[src/rtl/bus_coherence_ctrl.sv]
// Snooping bus controller for two data caches sharing one RAM port.
// Round-robin grant, snoop/invalidate of the peer, cache-to-cache fills with RAM writeback.
module bus_coherence_ctrl #(
  parameter int unsigned CPUS      = 2,
  parameter int unsigned BLK_WORDS = 2
) (
  input  logic                   CLK,
  input  logic                   RST,
  input  logic [CPUS-1:0]        dREN,
  input  logic [CPUS-1:0]        dWEN,
  input  logic [CPUS-1:0][31:0]  daddr,
  input  logic [CPUS-1:0][31:0]  dstore,
  input  logic [CPUS-1:0]        cctrans,
  input  logic [CPUS-1:0]        ccwrite,
  output logic [CPUS-1:0]        dwait,
  output logic [CPUS-1:0][31:0]  dload,
  output logic [CPUS-1:0]        ccwait,
  output logic [CPUS-1:0]        ccinv,
  output logic [CPUS-1:0][31:0]  ccsnoopaddr,
  output logic                   ramREN,
  output logic                   ramWEN,
  output logic [31:0]            ramaddr,
  output logic [31:0]            ramstore,
  input  logic [31:0]            ramload,
  input  logic                   ramready
);

  typedef enum logic [2:0] {
    IDLE  = 3'd0,
    EVICT = 3'd1,
    SNOOP = 3'd2,
    C2C   = 3'd3,
    MEMRD = 3'd4
  } state_t;

  state_t          state;
  state_t          next_state;
  logic            req_id;
  logic            peer_id;
  logic            gnt_last;
  logic            gnt;
  logic            wcnt;
  logic            last_word;
  logic            peer_dirty;
  logic [CPUS-1:0] request;

  assign peer_id    = ~req_id;
  assign request    = dREN | dWEN | cctrans;
  assign peer_dirty = cctrans[peer_id] & ccwrite[peer_id];
  assign last_word  = (wcnt == 1'(BLK_WORDS - 1));

  // Round-robin arbiter: on a tie the cache that was not granted last wins.
  always_comb begin
    gnt = 1'b0;
    if (&request)
      gnt = ~gnt_last;
    else if (request[1] && !request[0])
      gnt = 1'b1;
  end

  // State register
  always_ff @(posedge CLK) begin
    if (RST)
      state <= IDLE;
    else
      state <= next_state;
  end

  // Next-state logic
  always_comb begin
    next_state = state;
    case (state)
      IDLE: begin
        if (|request)
          next_state = dWEN[gnt] ? EVICT : SNOOP;
      end
      SNOOP: begin
        if (peer_dirty)
          next_state = C2C;
        else if (dREN[req_id])
          next_state = MEMRD;
        else
          next_state = IDLE;
      end
      EVICT, C2C, MEMRD: begin
        if (ramready && last_word)
          next_state = IDLE;
      end
      default: next_state = IDLE;
    endcase
  end

  // Grant bookkeeping and per-block word counter
  always_ff @(posedge CLK) begin
    if (RST) begin
      req_id   <= 1'b0;
      gnt_last <= 1'b1;
      wcnt     <= 1'b0;
    end else begin
      if (state == IDLE && |request) begin
        req_id   <= gnt;
        gnt_last <= gnt;
      end
      if ((state == IDLE || state == SNOOP) &&
          (next_state == EVICT || next_state == C2C || next_state == MEMRD))
        wcnt <= 1'b0;
      else if ((state == EVICT || state == C2C || state == MEMRD) && ramready)
        wcnt <= wcnt + 1'b1;
    end
  end

  // Output logic; word handshakes follow ramready within the same cycle.
  always_comb begin
    dwait       = '1;
    dload       = '0;
    ccwait      = '0;
    ccinv       = '0;
    ccsnoopaddr = '0;
    ramREN      = 1'b0;
    ramWEN      = 1'b0;
    ramaddr     = '0;
    ramstore    = '0;
    case (state)
      EVICT: begin
        ramWEN   = 1'b1;
        ramaddr  = daddr[req_id];
        ramstore = dstore[req_id];
        if (ramready)
          dwait[req_id] = 1'b0;
      end
      SNOOP: begin
        ccwait[peer_id]      = 1'b1;
        ccsnoopaddr[peer_id] = daddr[req_id];
        ccinv[peer_id]       = ccwrite[req_id];
        // Upgrade with a clean peer completes in the snoop cycle itself.
        if (!peer_dirty && !dREN[req_id])
          dwait[req_id] = 1'b0;
      end
      C2C: begin
        ccwait[peer_id] = 1'b1;
        ramWEN          = 1'b1;
        ramaddr         = daddr[req_id];
        ramstore        = dstore[peer_id];
        dload[req_id]   = dstore[peer_id];
        if (ramready) begin
          dwait[req_id]  = 1'b0;
          dwait[peer_id] = 1'b0;
        end
      end
      MEMRD: begin
        ramREN        = 1'b1;
        ramaddr       = daddr[req_id];
        dload[req_id] = ramload;
        if (ramready)
          dwait[req_id] = 1'b0;
      end
      default: ;
    endcase
  end

endmodule

[config.mk]
export PLATFORM = ihp-sg13g2
export DESIGN_NAME = bus_coherence_ctrl
export DESIGN_NICKNAME = d
export VERILOG_FILES = /design/src/rtl/bus_coherence_ctrl.sv
export SDC_FILE = /design/constraint.sdc
export NUM_CORES = 1
export LEC_CHECK = 0
export BUFFER_PORTS_ARGS = -buffer_cell sg13g2_buf_2
export CAP_MARGIN = 10
export CORE_AREA = 18 18 179 102
export DETAILED_ROUTE_END_ITERATION = 7
export DIE_AREA = 0 0 197 120
export GPL_TIMING_DRIVEN = 1
export PLACE_DENSITY = 0.89
export SYNTH_ARGS = -nofsm -noshare
export SYNTH_HDL_FRONTEND = slang
export SYNTH_SLANG_ARGS = --single-unit
export TNS_END_PERCENT = 50
[constraint.sdc]
create_clock -name CLK -period 1.35 [get_ports CLK]
set_input_delay 0 -clock CLK [delete_from_list [all_inputs] [get_ports CLK]]
set_output_delay 0 -clock CLK [all_outputs]
set_load 0.01 [all_outputs]
# Word level (Yosys, flattened, before mapping)
# Cells that the tools add are included.
[op_classes]
addsub = 1
n_lt_le_gt_ge = 5
eq_ne = 7
muxes = 44
n_bitwise = 12
reduce_logical = 24
[ops]
columns = ["operator", "n"]
rows = [
  ["32-bit two-way mux", 9],
  ["64-bit bitwise AND", 3],
  ["64-bit one-hot mux with 2 select lines", 1],
  ["32-bit demux with 1-bit select", 2],
  ["64-bit two-way mux", 1],
  ["32-bit one-hot mux with 2 select lines", 1],
  ["1-bit two-way mux", 16],
  ["2-bit two-way mux", 6],
  ["3-bit two-way mux", 4],
  ["2-bit OR reduction", 5],
  ["3-bit by 2-bit equality test with 1-bit output, second input constant", 3],
  ["3-bit one-hot mux with 3 select lines", 1],
  ["1-bit logical AND", 8],
  ["3-bit by 1-bit equality test with 1-bit output, second input constant", 2],
  ["3-bit equality test, second input constant", 2],
  ["1-bit by 2-bit less-than comparator with 1-bit output, second input constant", 3],
  ["2-bit one-hot mux with 3 select lines", 1],
  ["1-bit logical OR", 5],
  ["2-bit bitwise AND", 2],
  ["2-bit inverter", 2],
  ["2-bit OR", 2],
  ["1-bit logical NOT", 3],
  ["3-bit logical NOT", 1],
  ["3-bit OR reduction", 1],
  ["other kinds (6)", 9],
]
[totals]
register_bits = 6
inputBits = 171

# Longest topological paths before layout
# Gate-level depths: netlist of run 1.
[logic_depth]
ltp_word = 16
depth_mapped = 9
ltp_nobuf = 5

# Worst setup path before layout of run 1
# No wires, ideal clock.
[synth_path]
kind = "register to register"
start = "register req_id"
end = "register state[2]"
arrival_ps = 783
setup_slack_ps = 444
path_stages_with_launch = 8
n_path_buf = 3
period_less_slack_ps = 906
path_cell_list = "dfrbpq_1 -> buf_2 -> buf_8 -> buf_2 -> and2_1 -> a21oi_1 -> nand3b_1 -> a21oi_1"
[synth_between]
elab_chain_len = 5
[synth_lines]
columns = ["item", "line_no", "text"]
rows = [
  ["start: declaration", "38", "logic req_id;"],
  ["start signal: assignment", "101", "req_id <= gnt;"],
  ["1-bit two-way mux (on tied branches) (2 in series)", "80, 49", ""],
  ["3-bit two-way mux / 1-bit bitwise AND (equally long branches)", "80, 49", ""],
  ["3-bit two-way mux (*)", "78", "if (peer_dirty)"],
  ["3-bit one-hot mux with 3 select lines (*)", "72", "case (state)"],
  ["end signal: assignment", "66", "state <= next_state;"],
  ["end: declaration", "36", "state_t state;"],
]
# Every way passes the cells marked *; elsewhere a longest branch is shown, timed or not. The select of a mux whose other input is x is not followed.
# A chain may end at the register's enable or synchronous reset.

==> flow_metrics.py, run 1 <==
metrics = {
    "outcome": {
        "outcome": "complete, no violations",
    },
    "critical_path": {
        "rr_endpoint": "last_word$_SDFFE_PP0P_",
        "ff2ff_path_depth": 6,
        "cp.arrival_ns": 1.27,
        "reg2reg_slack_ns": 0.33,
        "path_cells": "buf_2 -> buf_1 -> mux2_1 -> mux2_1 -> and2_1 -> buf_2",
        "crit_path_max_incr_delay_ns": 0.24,
        "crit_type": "flip-flop to primary output",
        "cp.required_ns": 1.35,
        "start_kind": "flip-flop",
        "critPathCapture": "dload[24]",
        "crit_start": "req_id$_SDFFE_PP0P_",
        "crit_path_end_kind": "primary output",
        "crit_fanout": 8,
        "r2r_start": "req_id$_SDFFE_PP0P_",
        "cp_slowest_cell": "buf_1",
    },
    "synth": {
        "syn_area_per_cell_sq_um": 10.5,
        "synth.area.top_cells": "mux2_1, nand2_1, a21oi_1",
        "synthesis.instances": 510,
        "synth_seq_area_share_pct": 5.47,
        "synth_top_cell_by_area": "mux2_1",
        "synth-seq-cells": 6,
        "yosysMostFrequentCell": "nand2_1",
        "ys_types": 30,
        "synth_top_cell_area_share_pct": 21.6,
        "synthFlopType": "dfrbpq_1",
        "synth_area_sq_um": 5370,
        "synth_commonest_cells": "nand2_1, a21oi_1, and2_1, mux2_1, nor2_1",
        "synth_warnings": 1,
    },
    "sta": {
        "worst_pin_slew_ns": 0.229,
        "drv_fanout": 0,
        "min_period_ns": 1.27,
        "worst_slack_ns": 0.0844,
        "maxSlewHeadroom_pct": 90.9,
        "setup_viol": 0,
        "rsz0062_at_grt": "no",
        "skew_ns": 0.00246,
        "setup_total_negative_slack_ns": 0,
        "hold_ws_ns": 0.0437,
        "slew_violations": 0,
        "fin_crit_sh_pct": 93.7,
        "hold_viol": 0,
        "fmax_mhz": 790,
    },
    "route": {
        "top_layer_used": "Metal4",
        "num_vias": 4762,
        "wl_um": 24300,
        "postRouteAntennaNets": 0,
        "dr.pass1.iters": 4,
        "wl_metal2_um": 13000,
        "wl_per_cell_um": 26.6,
        "post-route-drc-count": 0,
        "route.metal3.wl_um": 10200,
        "avgViaCountPerCell": 5.21,
        "drtIter0Drc": 196,
        "wl_metal4_um": 1130,
    },
    "finish": {
        "finalNetCount": 1087,
        "instances_no_fill": 914,
        "antenna_cells": 0,
        "syn2layout_area_growth_pct": 64.5,
        "layout-drive-gt1-share_pct": 44.2,
        "finalInstanceArea_sq_um": 8840,
    },
    "floorplanning": {
        "fp.dieW_um": 197,
        "pin_count": 371,
        "core_area_sq_um": 12700,
        "die_area_sq_um": 23600,
        "rows": 21,
        "die_h_um": 120,
        "taps": 0,
        "initial_core_util_pct": 42.2,
    },
    "power": {
        "combPwrFrac_pct": 82.8,
        "total_leakage_power_nw": 309,
        "ir_drop_uv": 14400,
        "seqPwrFrac_pct": 10.2,
        "p_sw_mw": 1.45,
        "p_int_mw": 1.66,
        "p_sw_share_pct": 46.5,
        "powerDensity_nw_per_um2": 352,
        "p_clk_share_pct": 7.0,
    },
    "clocking": {
        "cts.path.max_buffers": 2,
        "cts_root_buf": "buf_8",
        "h-tree-depth": 1,
        "clk_pin_slew_worst_paths_ns": 0.02,
        "cts_tree": "done",
        "cts_buffers": 3,
        "clkLatencyLatePin_ns": 0.12,
        "clock-sinks": 6,
    },
    "placed_design": {
        "place_congestion": 0.665,
        "post-dp-hpwl_um": 21900,
        "io_buffers": 370,
        "dpl_cell_area_sq_um": 8690,
        "pre_cts_ws_ns": 0.165,
        "placedCellCount": 903,
    },
    "grt": {
        "overflow": 0,
        "grt_pass1_wl_um": 34900,
        "antenna_found_initial": 0,
        "grt_pass1_vias": 4701,
        "track_usage_pct": 12.9,
        "grt_start_max_net_pins": 9,
    },
    "min_path": {
        "hold_class": "input pin to flip-flop",
        "min_path_cells": 2,
    },
    "run": {
        "cap_violations": 0,
    },
}
power groups by stage:
stage	logic [mW]	registers (mW)	clock network (mW)
after floorplan	1.60	0.297	0
after global placement	2.47	0.314	0
after detailed placement	2.52	0.317	0
after CTS	2.53	0.316	0.220
after global routing	2.80	0.321	0.228
final	2.58	0.317	0.218
metrics by stage:
| step | power, mW | utilization [%] |
|---|---|---|
| 2_1_floorplan | 1.89 | - |
| 3_3_place_gp | 2.79 | 68.2 |
| 3_5_place_dp | 2.84 | 68.2 |
| 4_1_cts | 3.07 | 68.8 |
| 5_1_grt | 3.35 | 69.5 |
| 6_report | 3.11 | 69.5 |
critical path: cells and delay by family (launching register included):
kind | cells | cell delay [ns]
simple gates | 1 | 0.09
flops | 1 | 0.22
buf+inv | 3 | 0.48
mux | 2 | 0.36
per-layer routing:
metal / vias to the layer above / global-route usage, %
Metal4: 0 / 0.156
Metal1: 2468 / -
Metal3: 167 / 19.1
Metal2: 2127 / 34.3
Metal5: - / 0
worst min-delay path by stage:
stage | from | to | slack (ns)
6_report | RST | req_id$_SDFFE_PP0P_ | 0.04
5_1_grt | RST | req_id$_SDFFE_PP0P_ | 0.05
4_1_cts | RST | req_id$_SDFFE_PP0P_ | 0.04
3_5_place_dp | RST | req_id$_SDFFE_PP0P_ | 0.17
3_3_place_gp | RST | state[0]$_SDFF_PP0_ | 0.16
2_1_floorplan | RST | state[0]$_SDFF_PP0_ | 0.05
state kept, by name, summed over array words and instances (netlist names):
signal,flops
last_word,1
req_id,1
gnt_last,1
state,3
cells in the final DEF, fill, tap and decap left out, drive strengths merged:
cell	netlist	final
a21o	1	1
a21oi	74	74
a22oi	5	5
and2	70	70
and3	1	1
buf	47	446
dfrbpq	6	6
inv	4	4
mux2	64	64
nand2	131	131
nand2b	6	6
nand3	2	2
nand3b	2	2
nor2	42	42
nor2b	32	32
nor3	7	7
nor4	2	2
o21ai	7	7
or2	1	1
or3	2	2
tiehi	1	6
xnor2	1	1
xor2	2	2
layout make-up:
cell class                 instances  area (sq um)
multi-input combinational        452          4450
inverter                           4          29.0
sequential                         6           294
tie                                6          43.5
fill                             714          3880
timing repair buffer             443          3960
clock buffer                       3          70.8
cell families after synthesis:
logic type / synth area share (%)
AOI/OAI and AO/OA: 14.9
DFF: 5.47
other: 0.135
buffers and inverters: 11.9
xor gates and xnor gates: 0.810
and+or+nand+nor: 45.2
muxes: 21.6
repair_timing:
action / 4_1_cts / 5_1_grt
setup buffers: 0 / 8
setup endpoints to repair: 0 / 83
gates resized for setup: 0 / 10
hold buffers: 0 / 0
No activity file was read; power rests on OpenSTA's default activity.
==> inputs of run 2 (changes only) <==
--- a/config.mk
+++ b/config.mk
@@ -7,11 +7,11 @@
 export LEC_CHECK = 0
 export BUFFER_PORTS_ARGS = -buffer_cell sg13g2_buf_2
 export CAP_MARGIN = 10
-export CORE_AREA = 18 18 179 102
+export CORE_AREA = 18 18 186 106
 export DETAILED_ROUTE_END_ITERATION = 7
-export DIE_AREA = 0 0 197 120
+export DIE_AREA = 0 0 204 124
 export GPL_TIMING_DRIVEN = 1
-export PLACE_DENSITY = 0.89
+export PLACE_DENSITY = 0.82
 export SYNTH_ARGS = -nofsm -noshare
 export SYNTH_HDL_FRONTEND = slang
 export SYNTH_SLANG_ARGS = --single-unit
==> constraint.sdc (replaced) <==
create_clock -name CLK -period 1.3 [get_ports CLK]
set_input_delay 0 -clock CLK [delete_from_list [all_inputs] [get_ports CLK]]
set_output_delay 0 -clock CLK [all_outputs]
set_load 0.01 [all_outputs]
==> run 2 against run 1 <==
Routed wire length increased by 6.0%; clock-buffer cell count unchanged; first-iteration DRC count rose by 75%; non-clock buffer count up 8; design area is 1.6% higher; final cell count grew 0.88%; sequential power grew 5%; clock power is 5% higher; register-to-register slack worse by 0.07 ns; via count rose by 3.1%; critical endpoint is now ccsnoopaddr[9].
==> flow_metrics.py, run 2 (synthesis results as in run 1) <==
metrics = {
    "floorplanning": {
        "core_area_sq_um": 14600,
        "taps": 0,
        "die_area_sq_um": 25300,
        "pin_count": 371,
        "rows": 23,
        "fp.dieW_um": 204,
        "die_h_um": 124,
        "initial_core_util_pct": 36.9,
    },
    "grt": {
        "antenna_found_initial": 0,
        "track_usage_pct": 12.7,
        "grt_pass1_wl_um": 36900,
        "overflow": 0,
        "grt_pass1_vias": 4909,
        "grt_start_max_net_pins": 9,
    },
    "clocking": {
        "h-tree-depth": 1,
        "cts_tree": "done",
        "clkLatencyLatePin_ns": 0.12,
        "cts_buffers": 3,
        "clock-sinks": 6,
        "cts_root_buf": "buf_8",
        "cts.path.max_buffers": 2,
        "clk_pin_slew_worst_paths_ns": 0.02,
    },
    "outcome": {
        "outcome": "complete, no violations",
    },
    "power": {
        "ir_drop_uv": 11200,
        "total_leakage_power_nw": 408,
        "p_total_mw": 3.35,
        "powerDensity_nw_per_um2": 373,
    },
    "finish": {
        "layout_common_cells": "buf_2, nand2_1, a21oi_1",
        "instances_no_fill": 922,
        "finalNetCount": 1095,
        "syn2layout_area_growth_pct": 67.2,
        "finalInstanceArea_sq_um": 8990,
        "final_util_pct": 61.7,
        "layout-drive-gt1-share_pct": 44.5,
        "antenna_cells": 0,
        "top_register": "state",
        "final_common_cell": "buf_2",
        "largest_reg_flops": 3,
    },
    "sta": {
        "rsz0062_at_grt": "no",
        "slew_violations": 0,
        "fmax_mhz": 825,
        "drv_fanout": 0,
        "hold_viol": 0,
        "maxSlewHeadroom_pct": 91.2,
        "min_period_ns": 1.21,
        "fin_crit_sh_pct": 93.2,
        "hold_ws_ns": 0.0413,
        "setup_total_negative_slack_ns": 0,
        "setup_viol": 0,
        "worst_slack_ns": 0.0879,
        "worst_pin_slew_ns": 0.220,
        "skew_ns": 0.00199,
    },
    "critical_path": {
        "ff2ff_path_depth": 6,
        "crit_family": "buffers and inverters",
        "crit_start": "req_id$_SDFFE_PP0P_",
        "crit_path_end_kind": "primary output",
        "crit_type": "flip-flop to primary output",
        "critPathCapture": "ccsnoopaddr[9]",
        "reg2reg_slack_ns": 0.26,
        "cp_slowest_cell": "dfrbpq_2",
        "cp_num_buf_inv": 4,
        "path_common_cell": "buf_1",
        "crit_fanout": 8,
        "cp.required_ns": 1.30,
        "crit_path_max_incr_delay_ns": 0.24,
        "cp.arrival_ns": 1.21,
        "rr_endpoint": "state[1]$_SDFF_PP0_",
        "path_cells": "buf_8 -> buf_1 -> buf_1 -> nand2_1 -> nor2_1 -> buf_2",
        "r2r_start": "req_id$_SDFFE_PP0P_",
        "start_kind": "flip-flop",
        "path_depth": 6,
    },
    "route": {
        "postRouteAntennaNets": 0,
        "num_vias": 4910,
        "wl_um": 25800,
        "dr.pass1.iters": 4,
        "wl_per_cell_um": 28.0,
        "drtIter0Drc": 343,
        "avgViaCountPerCell": 5.33,
        "post-route-drc-count": 0,
    },
    "placed_design": {
        "io_buffers": 370,
        "pre_cts_ws_ns": 0.126,
        "place_congestion": 0.610,
        "post-dp-hpwl_um": 23100,
        "dpl_cell_area_sq_um": 8840,
        "placedCellCount": 915,
    },
    "min_path": {
        "hold_class": "input pin to flip-flop",
    },
    "run": {
        "cap_violations": 0,
    },
}
run 2: cell types whose count changed in the layout (fill, tap and decap cells not counted), sizes merged:
cell	change
buf	+8
run 2: repair_timing:
| item | 4_1_cts | 5_1_grt |
|---|---|---|
| pin swaps | 0 | 1 |
| hold buffers | 0 | 0 |
| resized for setup | 0 | 9 |
| setup buffers | 3 | 1 |
| setup endpoints to repair | 1 | 103 |
run 2: worst min-delay path by stage:
stage,startpoint,slack [ns],end,cells past startpoint
floorplan,RST,0.05,state[0]$_SDFF_PP0_,1
global placement,RST,0.16,state[1]$_SDFF_PP0_,2
detailed placement,RST,0.16,state[0]$_SDFF_PP0_,2
CTS,RST,0.04,state[0]$_SDFF_PP0_,2
global route,RST,0.05,req_id$_SDFFE_PP0P_,2
finish,RST,0.04,state[2]$_SDFF_PP0_,2
run 2: per-layer routing:
layer / wire length (um) / vias to the layer above / global-route usage, % / share of wire (%)
Metal1: - / 2482 / - / -
Metal3: 11700 / 126 / 21.2 / 45
Metal2: 13300 / 2302 / 30.4 / 52
Metal4: 770 / 0 / 0.125 / 3.0
Metal5: 0 / - / 0 / 0
run 2: layout make-up:
| cell class | instances | area [sq um] |
|---|---|---|
| clock buffers | 3 | 70.8 |
| fillers | 871 | 5580 |
| inverters | 4 | 29.0 |
| multi-input cells | 452 | 4440 |
| flip-flops and latches | 6 | 296 |
| tie cells | 6 | 43.5 |
| repair buffers | 451 | 4100 |
run 2: power by group:
group | total, mW | internal, mW | switching [mW]
sequential | 0.333 | 0.299 | 0.0343
clock | 0.229 | 0.169 | 0.0593
combinational | 2.79 | 1.32 | 1.47
==> inputs of run 3 (changes only) <==
==> constraint.sdc (replaced) <==
create_clock -name CLK -period 1.3 [get_ports CLK]
set_input_delay 0.13 -clock CLK [delete_from_list [all_inputs] [get_ports CLK]]
set_output_delay 0.13 -clock CLK [all_outputs]
set_load 0.01 [all_outputs]
==> run 3 against run 2 <==
Hold slack better by 0.13 ns; global-route usage hardly changed; critical endpoint is now ramaddr[30]; clock skew is 0.0014 ns lower; core utilization is 1.0 points higher; via count hardly changed; routed wire length is 0.70% higher; sequential power is 2% higher.
==> flow_metrics.py, run 3 (synthesis results as in run 1) <==
metrics = {
    "outcome": {
        "outcome": "complete, no violations",
    },
    "finish": {
        "multi_input_area_sq_um": 4460,
        "syn2layout_area_growth_pct": 70.0,
        "finalNetCount": 1093,
        "filler_cell_count": 849,
        "antenna_cells": 0,
        "top_register": "state",
        "layout-drive-gt1-share_pct": 47.7,
        "layout_common_cells": "buf_2, nand2_1, a21oi_1",
        "largest_reg_flops": 3,
        "final_util_pct": 62.7,
        "ff_latch_area_sq_um": 301,
        "final_common_cell": "buf_2",
    },
    "sta": {
        "maxSlewHeadroom_pct": 91.7,
        "min_period_ns": 1.25,
        "hold_viol": 0,
        "skew_ns": 0.000567,
        "drv_fanout": 0,
        "setup_viol": 0,
        "rsz0062_at_grt": "yes",
        "fin_crit_sh_pct": 96.2,
        "worst_pin_slew_ns": 0.209,
        "fmax_mhz": 800,
        "slew_violations": 0,
    },
    "placed_design": {
        "post-dp-hpwl_um": 23100,
        "io_buffers": 370,
        "place_congestion": 0.617,
    },
    "floorplanning": {
        "rows": 23,
        "taps": 0,
        "initial_core_util_pct": 36.9,
        "fp.dieW_um": 204,
        "die_area_sq_um": 25300,
        "pin_count": 371,
        "core_area_sq_um": 14600,
        "die_h_um": 124,
    },
    "clocking": {
        "clk_pin_slew_worst_paths_ns": 0.02,
        "cts_tree": "done",
        "clkLatencyLatePin_ns": 0.12,
        "cts.path.max_buffers": 2,
        "cts_root_buf": "buf_8",
        "h-tree-depth": 1,
        "clock-sinks": 6,
        "cts_buffers": 3,
    },
    "critical_path": {
        "crit_fanout": 8,
        "crit_path_max_incr_delay_ns": 0.21,
        "crit_type": "flip-flop to primary output",
        "path_common_cell": "buf_1",
        "crit_family": "buffers and inverters",
        "start_kind": "flip-flop",
        "path_cells": "nor2_2 -> buf_1 -> a21oi_1 -> buf_1 -> buf_1 -> a21oi_1 -> buf_2",
        "reg2reg_slack_ns": 0.27,
        "cp.required_ns": 1.17,
        "crit_path_end_kind": "primary output",
        "cp_num_buf_inv": 4,
        "cp.arrival_ns": 1.12,
        "cp_slowest_cell": "dfrbpq_2",
    },
    "route": {
        "avgViaCountPerCell": 5.34,
        "wl_um": 26000,
        "num_vias": 4913,
        "drtIter0Drc": 345,
        "postRouteAntennaNets": 0,
        "dr.pass1.iters": 4,
        "post-route-drc-count": 0,
        "wl_per_cell_um": 28.2,
    },
    "grt": {
        "antenna_found_initial": 0,
        "grt_start_max_net_pins": 9,
        "track_usage_pct": 12.6,
        "grt_pass1_vias": 4921,
        "grt_pass1_wl_um": 36800,
        "overflow": 0,
    },
    "power": {
        "total_leakage_power_nw": 408,
        "powerDensity_nw_per_um2": 381,
        "p_total_mw": 3.48,
        "ir_drop_uv": 23400,
    },
    "min_path": {
        "hold_class": "input pin to flip-flop",
    },
    "run": {
        "cap_violations": 0,
    },
}
run 3: cell types whose count changed in the layout (fill, tap and decap cells not counted), sizes merged:
cell and delta:
buf -2
run 3: timing repair:
action                     4_1_cts  5_1_grt
setup endpoints to repair      101      148
resized for setup               14       18
pin swaps                        1        1
gates cloned                     0        0
hold buffers                     0        0
setup buffers                    5        1
run 3: where the power goes:
part	total, mW	switching [mW]	internal, mW
sequential	0.341	0.0388	0.302
clock	0.226	0.0570	0.169
combinational	2.91	1.49	1.42
total	3.48	1.59	1.89
run 3: final timing paths:
| kind | startpoint | cells past startpoint | endpoint |
|---|---|---|---|
| worst max-delay path | state[0]$_SDFF_PP0_ | 7 | ramaddr[30] |
| worst min-delay path | RST | 2 | state[2]$_SDFF_PP0_ |
| worst max register to register | state[2]$_SDFF_PP0_ | 6 | state[1]$_SDFF_PP0_ |
| worst min register to register | last_word$_SDFFE_PP0P_ | 2 | last_word$_SDFFE_PP0P_ |
run 3: area by class of cell:
| class | count | share of cell area, % |
|---|---|---|
| multi-input cells | 452 | 48.8 |
| flip-flops and latches | 6 | 3.30 |
| inverters | 4 | 0.318 |
| repair buffers | 449 | 46.3 |
| tie cells | 6 | 0.477 |
| clock buffers | 3 | 0.774 |
run 3: metal layers:
| layer | wire length (um) | GRT usage, % | vias to the layer above |
|---|---|---|---|
| Metal5 | 67 | 0 | - |
| Metal4 | 661 | 0.107 | 2 |
| Metal3 | 12000 | 21.7 | 114 |
| Metal2 | 13200 | 29.7 | 2318 |
| Metal1 | - | - | 2479 |
run 3: worst register-to-register path, stage by stage (launching register included):
cell and delay (ns):
dfrbpq_2 0.20, nand2b_2 0.13, buf_2 0.14, buf_2 0.14, a21oi_1 0.11, a22oi_1 0.08
a21oi_1 0.10
run 3: metrics by stage:
| stage | std cells | worst slack (ns) | hold slack (ns) | TNS [ns] | instance area, sq um |
|---|---|---|---|---|---|
| after floorplan | 515 | 0.283 | 0.183 | 0 | 5410 |
| after global placement | 912 | 0.0101 | 0.290 | 0 | 8900 |
| after detailed placement | 912 | -0.00580 | 0.294 | -0.00580 | 8900 |
| after CTS | 920 | 0.00405 | 0.166 | 0 | 9060 |
| after global routing | 920 | -0.0280 | 0.177 | -0.0696 | 9140 |
| final | 920 | 0.0493 | 0.169 | 0 | 9140 |
